### src/rtl/plru_tracker.sv
// plru_tracker
// Per-set tree pseudo-LRU state for a set-associative cache.
//   - Each set holds a WAYS-1 bit tree in in-order layout. A subtree that covers
//     leaves [lo, lo+n) keeps its root at bit lo + n/2 - 1.
//   - A node bit of 1 means "victim is in the upper half".
//   - A hit (touch) makes every node on the way's path point away from it.
//   - Victim queries prefer the lowest invalid way. Otherwise they walk the tree.
//     With victim_alloc set, the chosen way is made MRU in the same cycle.
//   - After reset or flush, a sweep clears one set per cycle. busy is high during
//     the sweep.
// Ports:
//   clk, reset          - clock, synchronous active-high reset
//   flush               - restart the clear sweep (IDLE only)
//   touch_valid/set/way - hit update
//   victim_req/set/valid_mask/alloc - victim query (result one cycle later)
//   busy                - sweep in progress, requests dropped
//   victim_valid/way    - registered victim result; way holds when not valid
module plru_tracker #(
    parameter int WAYS     = 4,
    parameter int LOG_WAYS = 2,
    parameter int SETS     = 16,
    parameter int LOG_SETS = 4
) (
    input  logic                clk,
    input  logic                reset,
    input  logic                flush,
    input  logic                touch_valid,
    input  logic [LOG_SETS-1:0] touch_set,
    input  logic [LOG_WAYS-1:0] touch_way,
    input  logic                victim_req,
    input  logic [LOG_SETS-1:0] victim_set,
    input  logic [WAYS-1:0]     victim_valid_mask,
    input  logic                victim_alloc,
    output logic                busy,
    output logic                victim_valid,
    output logic [LOG_WAYS-1:0] victim_way
);

    localparam int TW = WAYS - 1;

    typedef enum logic {ST_INIT, ST_IDLE} state_t;

    state_t              state_reg, state_next;
    logic [LOG_SETS-1:0] init_cnt_reg, init_cnt_next;
    logic                victim_valid_reg, victim_valid_next;
    logic [LOG_WAYS-1:0] victim_way_reg, victim_way_next;

    logic [TW-1:0]       tree_rd [SETS];
    logic                accept;
    logic                touch_en;
    logic                victim_en;
    logic                alloc_en;
    logic [LOG_WAYS-1:0] victim_sel;

    // Point every node on way w's path away from w.
    function automatic logic [TW-1:0] touch_tree(input logic [TW-1:0] t,
                                                 input logic [LOG_WAYS-1:0] w);
        logic [TW-1:0]       r;
        logic [LOG_WAYS-1:0] idx;
        int                  n;
        int                  b;
        r = t;
        for (int d = 0; d < LOG_WAYS; d++) begin
            n   = WAYS >> d;
            idx = LOG_WAYS'((int'(w) & ~(n - 1)) + n / 2 - 1);
            b   = (int'(w) >> (LOG_WAYS - 1 - d)) & 1;
            r[idx] = (b == 0);
        end
        return r;
    endfunction

    // Lowest invalid way wins. With a full mask, follow the node bits from the root.
    function automatic logic [LOG_WAYS-1:0] pick_victim(input logic [TW-1:0] t,
                                                        input logic [WAYS-1:0] m);
        logic                found;
        logic [LOG_WAYS-1:0] v;
        logic [LOG_WAYS-1:0] lo;
        logic [LOG_WAYS-1:0] idx;
        int                  half;
        found = 1'b0;
        v     = '0;
        for (int i = 0; i < WAYS; i++) begin
            if (!found && (((m >> i) & WAYS'(1)) == WAYS'(0))) begin
                found = 1'b1;
                v     = LOG_WAYS'(i);
            end
        end
        if (!found) begin
            lo = '0;
            for (int d = 0; d < LOG_WAYS; d++) begin
                half = (WAYS >> d) / 2;
                idx  = LOG_WAYS'(int'(lo) + half - 1);
                if (t[idx]) begin
                    lo = lo + LOG_WAYS'(half);
                end
            end
            v = lo;
        end
        return v;
    endfunction

    // Requests are taken only in IDLE, and never in a flush or reset cycle.
    assign accept     = (state_reg == ST_IDLE) && !flush && !reset;
    assign touch_en   = accept && touch_valid;
    assign victim_en  = accept && victim_req;
    assign alloc_en   = victim_en && victim_alloc;
    // The victim is chosen from the tree as it stood before this edge.
    assign victim_sel = pick_victim(tree_rd[victim_set], victim_valid_mask);

    for (genvar gi = 0; gi < SETS; gi++) begin : g_set
        logic [TW-1:0] tree_reg, tree_next;

        // A touch is applied first and an alloc touch second. When both hit the
        // same set, the allocated victim therefore ends up MRU.
        always_comb begin
            tree_next = tree_reg;
            if (state_reg == ST_INIT) begin
                if (init_cnt_reg == LOG_SETS'(gi)) begin
                    tree_next = '0;
                end
            end else begin
                if (touch_en && (touch_set == LOG_SETS'(gi))) begin
                    tree_next = touch_tree(tree_next, touch_way);
                end
                if (alloc_en && (victim_set == LOG_SETS'(gi))) begin
                    tree_next = touch_tree(tree_next, victim_sel);
                end
            end
        end

        // Tree contents need no reset: the sweep clears every set.
        always_ff @(posedge clk) begin
            tree_reg <= tree_next;
        end

        assign tree_rd[gi] = tree_reg;
    end

    always_comb begin
        state_next        = state_reg;
        init_cnt_next     = init_cnt_reg;
        victim_valid_next = victim_en;
        victim_way_next   = victim_en ? victim_sel : victim_way_reg;
        case (state_reg)
            ST_INIT: begin
                init_cnt_next = init_cnt_reg + LOG_SETS'(1);
                if (init_cnt_reg == LOG_SETS'(SETS - 1)) begin
                    state_next = ST_IDLE;
                end
            end
            ST_IDLE: begin
                if (flush) begin
                    state_next    = ST_INIT;
                    init_cnt_next = '0;
                end
            end
            default: begin
                state_next    = ST_INIT;
                init_cnt_next = '0;
            end
        endcase
    end

    always_ff @(posedge clk) begin
        if (reset) begin
            state_reg        <= ST_INIT;
            init_cnt_reg     <= '0;
            victim_valid_reg <= 1'b0;
            victim_way_reg   <= '0;
        end else begin
            state_reg        <= state_next;
            init_cnt_reg     <= init_cnt_next;
            victim_valid_reg <= victim_valid_next;
            victim_way_reg   <= victim_way_next;
        end
    end

    assign busy         = (state_reg == ST_INIT);
    assign victim_valid = victim_valid_reg;
    assign victim_way   = victim_way_reg;

endmodule

### config.mk
export PLATFORM = ihp-sg13g2
export DESIGN_NAME = plru_tracker
export DESIGN_NICKNAME = d
export VERILOG_FILES = /design/src/rtl/plru_tracker.sv
export SDC_FILE = /design/constraint.sdc
export NUM_CORES = 1
export LEC_CHECK = 0
export BUFFER_PORTS_ARGS = -buffer_cell sg13g2_buf_2
export CAP_MARGIN = 20
export CORE_ASPECT_RATIO = 1.2
export CORE_MARGIN = 30
export CORE_UTILIZATION = 50
export DETAILED_ROUTE_END_ITERATION = 6
export GPL_TIMING_DRIVEN = 0
export PLACE_DENSITY = 0.75
export SETUP_SLACK_MARGIN = 0.02
export SYNTH_ARGS = -nofsm -noshare
export SYNTH_HDL_FRONTEND = slang
export SYNTH_SLANG_ARGS = --single-unit
### constraint.sdc
create_clock -name clk -period 2.15 [get_ports clk]
set_input_delay 0.645 -clock clk [delete_from_list [all_inputs] [get_ports clk]]
set_output_delay 0.645 -clock clk [all_outputs]
set_load 0.03 [all_outputs]
==> flow_summary.ini, run 1 <==
[routing]
vias = 4646
dr_wl_metal3_mm = 8.319
first_iter_violations = 310
routed-wl-metal4_mm = 3.028
routed_wirelength_mm = 20.63
wl_metal2_mm = 8.994
drt_pass1_iterations = 4
wl_per_cell_um = 31.21
viasPerCell = 7.029
antenna_left = 0
highest_layer = Metal5
drc_errors = 0

[synth]
ys_seq_elements = 56
synth-main-ff-cell = dfrbpq_1
syn_area_um2 = 7871
synth_most_common_cell = o21ai_1
synth.top_cell.area_share_pct = 34.86
ys_types = 35
synth_area_leaders = dfrbpq_1 (35%), o21ai_1 (9.6%), mux2_1 (6.9%)
synth.largest_area_cell = dfrbpq_1
ys_top_cells_by_count = o21ai_1 (83), nand2_1 (66), dfrbpq_1 (56)
syn_area_per_cell_um2 = 14.50
yosysWarnings = 1
synth_seq_area_share_pct = 34.86
syn_inst = 543

[clock_tree]
cts_root_buffer = buf_4
tritoncts = built
ctsHoldBuffers = 0
clk_path_buf_depth = 2
cts_max_level = 3
clk_latency_ns = 0.25
cts_buffers = 9
cts_sinks = 56
path_clk_slew_ns = 0.05

[timing]
maxSlewHeadroom_pct = 82.80
setup_viol = 0
clock_skew_ns = 0.01220
setup_tns_ns = 0
rsz0062_at_grt = false
post-route-min-period_ns = 2.096
maxSlewViolCount = 0
period_share_pct = 97.48
drv_fanout = 0
worst_slew_pin_slew_ns = 0.4314
hold_violations = 0
max_freq_mhz = 477.2

[global_route]
antenna_found_initial = 0
track_usage_pct = 7.985
grt_overflow = 0
grt_pass1_vias = 4319
grt_pass1_wl_mm = 30.74
grt_max_degree = 9

[power_and_ir_drop]
ir_drop_mv = 2.964
p_leak_uw = 0.4565
powerDensity_nw_per_um2 = 223.6

[layout]
n_antenna_cell = 0
drive_above_1_share_pct = 9.985
fin_nets = 683
syn_to_final_growth_pct = 12.96
postLayoutCellArea_um2 = 8891
fillers = 855
largest_reg_flops = 48

[setup_path]
start_kind = input pin
crit_path_max_incr_delay_ns = 0.24
critPathRequiredTime_ns = 2.25
r2r_cells = 9
cp.arrival_ns = 2.20
crit_path_top_delay_cell = or4_1
worst-path-max-fanout = 8
end_kind = flop
critPathKind = in -> reg
path_cells = buf_2, buf_4, buf_2, mux2_1, nor3_1, or4_1, o21ai_1, mux2_1, a21o_1, buf_8, buf_8, buf_4, o21ai_1

[floorplanning]
pin_count = 24
die_w_um = 174.5
die_area_um2 = 34460
dieHeight_um = 197.4
num_rows = 36
initial_core_util_pct = 50.63
core_um2 = 15550
taps = 0

[hold_path]
hold_path_class = reg -> reg
holdPathStages = 2

[placed_design]
place_congestion = 0.5242
io_buffers = 17
place_area_um2 = 8664
hpwlAfterDp_mm = 16.16

[outcome]
outcome = finished, final reports clean

[flow_run]
maxCapViolations = 0
[layout make-up]
type                            instances  area [µm²]  area share, %
Clock buffer                            9       130.6          1.469
Tie cell                               56       406.4          4.571
Sequential cell                        56        2743          30.86
Timing Repair Buffer                   54       488.1          5.490
Buffer                                 45       513.5          5.776
Multi-Input combinational cell        431        4551          51.18
Inverter                               10       58.06         0.6531
[critical path: cells and delay by family]
| kind | cells | cell delay (ns) |
|---|---|---|
| compound gates | 3 | 0.39 |
| simple gates | 2 | 0.28 |
| mux | 2 | 0.35 |
| buf+inv | 6 | 0.54 |
[worst paths after layout]
| path | start | end | slack, ns |
|---|---|---|---|
| setup / recovery | victim_set[2] | g_set[8].tree_reg[0]$_SDFFCE_PN0P_ | 0.05 |
| hold / removal | g_set[12].tree_reg[1]$_SDFFCE_PN0P_ | g_set[12].tree_reg[1]$_SDFFCE_PN0P_ | 0.31 |
| setup reg to reg | state_reg$_SDFF_PP0_ | init_cnt_reg[2]$_SDFFE_PP0P_ | 0.51 |
| hold reg to reg | g_set[12].tree_reg[1]$_SDFFCE_PN0P_ | g_set[12].tree_reg[1]$_SDFFCE_PN0P_ | 0.31 |
[timing repair]
action	in CTS	in global routing
endpoints found under the hold margin	0	0
setup buffers	0	4
cloned	0	0
resized for setup	13	3
pin swaps	0	4
setup endpoints to repair	34	25
[per-stage QoR]
| stage | utilization, % | setup slack [ns] | total power, µW | cells | hold slack, ns |
|---|---|---|---|---|---|
| 4_1_cts | 56.89 | 0.04738 | 1992 | 657 | 0.3102 |
| 5_1_grt | 57.19 | 0.02706 | 2043 | 661 | 0.3330 |
| 3_5_place_dp | 55.73 | -0.7666 | 1615 | 648 | 0.2963 |
| 2_1_floorplan | - | 0.2346 | 1559 | 598 | 0.2769 |
| 3_3_place_gp | 54.19 | 0.02176 | 1602 | 615 | 0.2881 |
| 6_report | 57.19 | 0.05426 | 1988 | 661 | 0.3066 |
[logic make-up (layout without fill, tap and decap cells)]
| group | count (synthesis) | in the layout | synth area share, % |
|---|---|---|---|
| buffers and inverters | 55 | 118 | 7.240 |
| AOI/OAI and AO/OA | 170 | 170 | 21.06 |
| xor gates and xnor gates | 3 | 3 | 0.5533 |
| muxes | 39 | 39 | 11.27 |
| other | 1 | 56 | 0.09222 |
| DFF | 56 | 56 | 34.86 |
| and+or+nand+nor | 219 | 219 | 24.92 |
[power breakdown]
group | switching, µW | internal, µW
Sequential | 1.42 | 1410
Clock | 229 | 155
Combinational | 115 | 77.7
Total | 345 | 1640
[metal layers]
| layer | track usage (%) | vias to the layer above |
|---|---|---|
| Metal1 | - | 2174 |
| Metal2 | 20.29 | 2070 |
| Metal3 | 11.67 | 371 |
| Metal4 | 1.096 | 31 |
| Metal5 | 0 | - |
[placed cells by master, fill, tap and decap left out, types with 28 or more instances in the layout]
| cell type | netlist | routed |
|---|---|---|
| mux2_1 | 30 | 30 |
| a21oi_1 | 38 | 38 |
| nand3_1 | 28 | 28 |
| tiehi | 1 | 56 |
| o21ai_1 | 83 | 83 |
| buf_1 | 26 | 55 |
| nor2_1 | 28 | 28 |
| dfrbpq_1 | 56 | 56 |
| a22oi_1 | 35 | 35 |
| nand2_1 | 66 | 66 |
(Power assumes the default switching activity.)
==> run 2: changes to the inputs <==
--- a/config.mk
+++ b/config.mk
@@ -12,7 +12,7 @@
 export CORE_UTILIZATION = 50
 export DETAILED_ROUTE_END_ITERATION = 6
 export GPL_TIMING_DRIVEN = 0
-export PLACE_DENSITY = 0.75
+export PLACE_DENSITY = 0.78
 export SETUP_SLACK_MARGIN = 0.02
 export SYNTH_ARGS = -nofsm -noshare
 export SYNTH_HDL_FRONTEND = slang
==> run 2 against run 1 <==
Flip-flop and latch count did not move. Clock power barely moved. Global-route usage fell by 0.18 points. Non-clock buffer count fell by 4. Count of clock-buffer cells in the layout did not move. Maximum frequency fell by 0.79%. Utilization fell by 0.29 points. First-iteration DRC count rose by 34%.
==> flow_summary.ini, run 2 (synthesis results as in run 1) <==
[global_route]
grt_overflow = 0
grt_pass1_wl_mm = 30.24
grt_max_degree = 9
track_usage_pct = 7.810
antenna_found_initial = 0
grt_pass1_vias = 4373

[timing]
maxSlewViolCount = 0
period_share_pct = 98.25
max_freq_mhz = 473.4
maxSlewHeadroom_pct = 85.65
rsz0062_at_grt = false
timing.final.ws_setup_ns = 0.03766
hold_violations = 0
clock_skew_ns = 0.01387
drv_fanout = 0
post-route-min-period_ns = 2.112
worst_slew_pin_slew_ns = 0.3599
setup_viol = 0

[layout]
fillers = 894
multi_input_area_um2 = 4551
fin_nets = 679
largest_reg_flops = 48
mostFrequentLayoutCells = o21ai_1 (83), nand2_1 (66), dfrbpq_1 (56), tiehi (56), buf_1 (52)
seq_area_um2 = 2743
finalNonFillerCells = 657
final_common_cell = o21ai_1
syn_to_final_growth_pct = 12.38
n_antenna_cell = 0
drive_above_1_share_pct = 9.893

[routing]
routed_wirelength_mm = 20.27
antenna_left = 0
drt_pass1_iterations = 4
dr_wl_metal3_mm = 8.249
wl_metal2_mm = 9.049
first_iter_violations = 414
drc_errors = 0
wl_per_cell_um = 30.84
vias = 4648
routed-wl-metal4_mm = 2.901
viasPerCell = 7.075

[setup_path]
reg2reg_slack_ns = 0.50
start_kind = input pin
r2r-start = state_reg$_SDFF_PP0_
end_kind = flop
crit_path_max_incr_delay_ns = 0.19
crit_path_top_delay_cell = mux4_1
r2r_cells = 9
cpMostUsedCell = buf_8
critPathRequiredTime_ns = 2.26
cp.arrival_ns = 2.22
worstSetupStartpoint = victim_set[0]
path_cells = buf_8, buf_8, buf_8, buf_4, buf_4, mux4_1, a22oi_1, nand3_1, mux2_1, a21o_1, buf_8, buf_8, buf_4, o21ai_1
critPathKind = in -> reg
worst-path-max-fanout = 8
r2r_end = init_cnt_reg[2]$_SDFFE_PP0P_

[power_and_ir_drop]
p_leak_uw = 0.4531
powerDensity_nw_per_um2 = 224.3
ir_drop_mv = 3.319

[clock_tree]
cts_buffers = 9
path_clk_slew_ns = 0.05
cts_root_buffer = buf_4
ctsHoldBuffers = 0
tritoncts = built
clk_latency_ns = 0.25
cts_max_level = 3
cts_sinks = 56
clk_path_buf_depth = 2

[floorplanning]
die_w_um = 174.5
num_rows = 36
pin_count = 24
die_area_um2 = 34460
dieHeight_um = 197.4
core_um2 = 15550
taps = 0
initial_core_util_pct = 50.63

[flow_run]
maxCapViolations = 0

[placed_design]
hpwlAfterDp_mm = 16.09
pre_cts_ws_ns = -0.7497
place_inst = 648
io_buffers = 17
place_congestion = 0.5154

[outcome]
outcome = finished, final reports clean

[hold_path]
min_from = victim_way[0]$_SDFFE_PP0P_
hold_end = victim_way[0]$_SDFFE_PP0P_
holdPathStages = 2
hold_path_class = reg -> reg
run 2: cell types whose count changed in the layout (fill, tap and decap cells not counted), sizes merged:
cell | before | now
buf | 108 | 104
run 2: per-stage QoR:
| stage | TNS, ns | total power [µW] | cell area (µm²) | util, % | hold slack [ns] |
|---|---|---|---|---|---|
| final | 0 | 1984 | 8845 | 56.90 | 0.3013 |
| after global placement | 0 | 1601 | 8424 | 54.19 | 0.2872 |
| after CTS | 0 | 1988 | 8843 | 56.89 | 0.3053 |
| after global routing | 0 | 2035 | 8845 | 56.90 | 0.3280 |
| after detailed placement | -23.83 | 1614 | 8664 | 55.73 | 0.2916 |
| after floorplan | 0 | 1559 | 8270 | - | 0.2769 |
run 2: worst max path at each step:
stage / endpoint / slack, ns / cells past startpoint
detailed placement: g_set[8].tree_reg[0]$_SDFFCE_PN0P_ / -0.75 / 14
finish: g_set[15].tree_reg[0]$_SDFFCE_PN0P_ / 0.04 / 14
floorplan: g_set[0].tree_reg[0]$_SDFFCE_PN0P_ / 0.23 / 11
CTS: g_set[8].tree_reg[0]$_SDFFCE_PN0P_ / 0.07 / 14
global placement: g_set[8].tree_reg[0]$_SDFFCE_PN0P_ / 0.02 / 11
global route: g_set[8].tree_reg[0]$_SDFFCE_PN0P_ / 0.02 / 13
run 2: power breakdown:
part | internal, µW | switching [µW]
Combinational | 76.5 | 114
Sequential | 1410 | 1.46
Clock | 155 | 227
Total | 1640 | 343
run 2: routing by layer:
metal,track usage (%),vias to the layer above,part of all wire [%]
Metal1,-,2158,-
Metal4,1.199,11,14
Metal5,0,-,0.32
Metal3,11.26,364,41
Metal2,19.92,2115,45
run 2: area by class of cell:
class / count / share of cell area, %
plain buffers: 45 / 5.805
tie cells: 56 / 4.595
flip-flops and latches: 56 / 31.02
inverters: 10 / 0.6564
multi-input cells: 431 / 51.45
repair buffers: 50 / 5.005
clock buffers: 9 / 1.477
run 2: critical path, delay by kind of cell:
kind                   cells  cell delay [ns]
muxes                      2             0.33
AOI/OAI and AO/OA          3             0.39
buffers and inverters      8             0.75
and+or+nand+nor            1             0.10
run 2: timing repair:
action	in CTS	in global routing
endpoints found under the setup margin	34	1
setup buffers	0	0
gates resized for setup	13	1
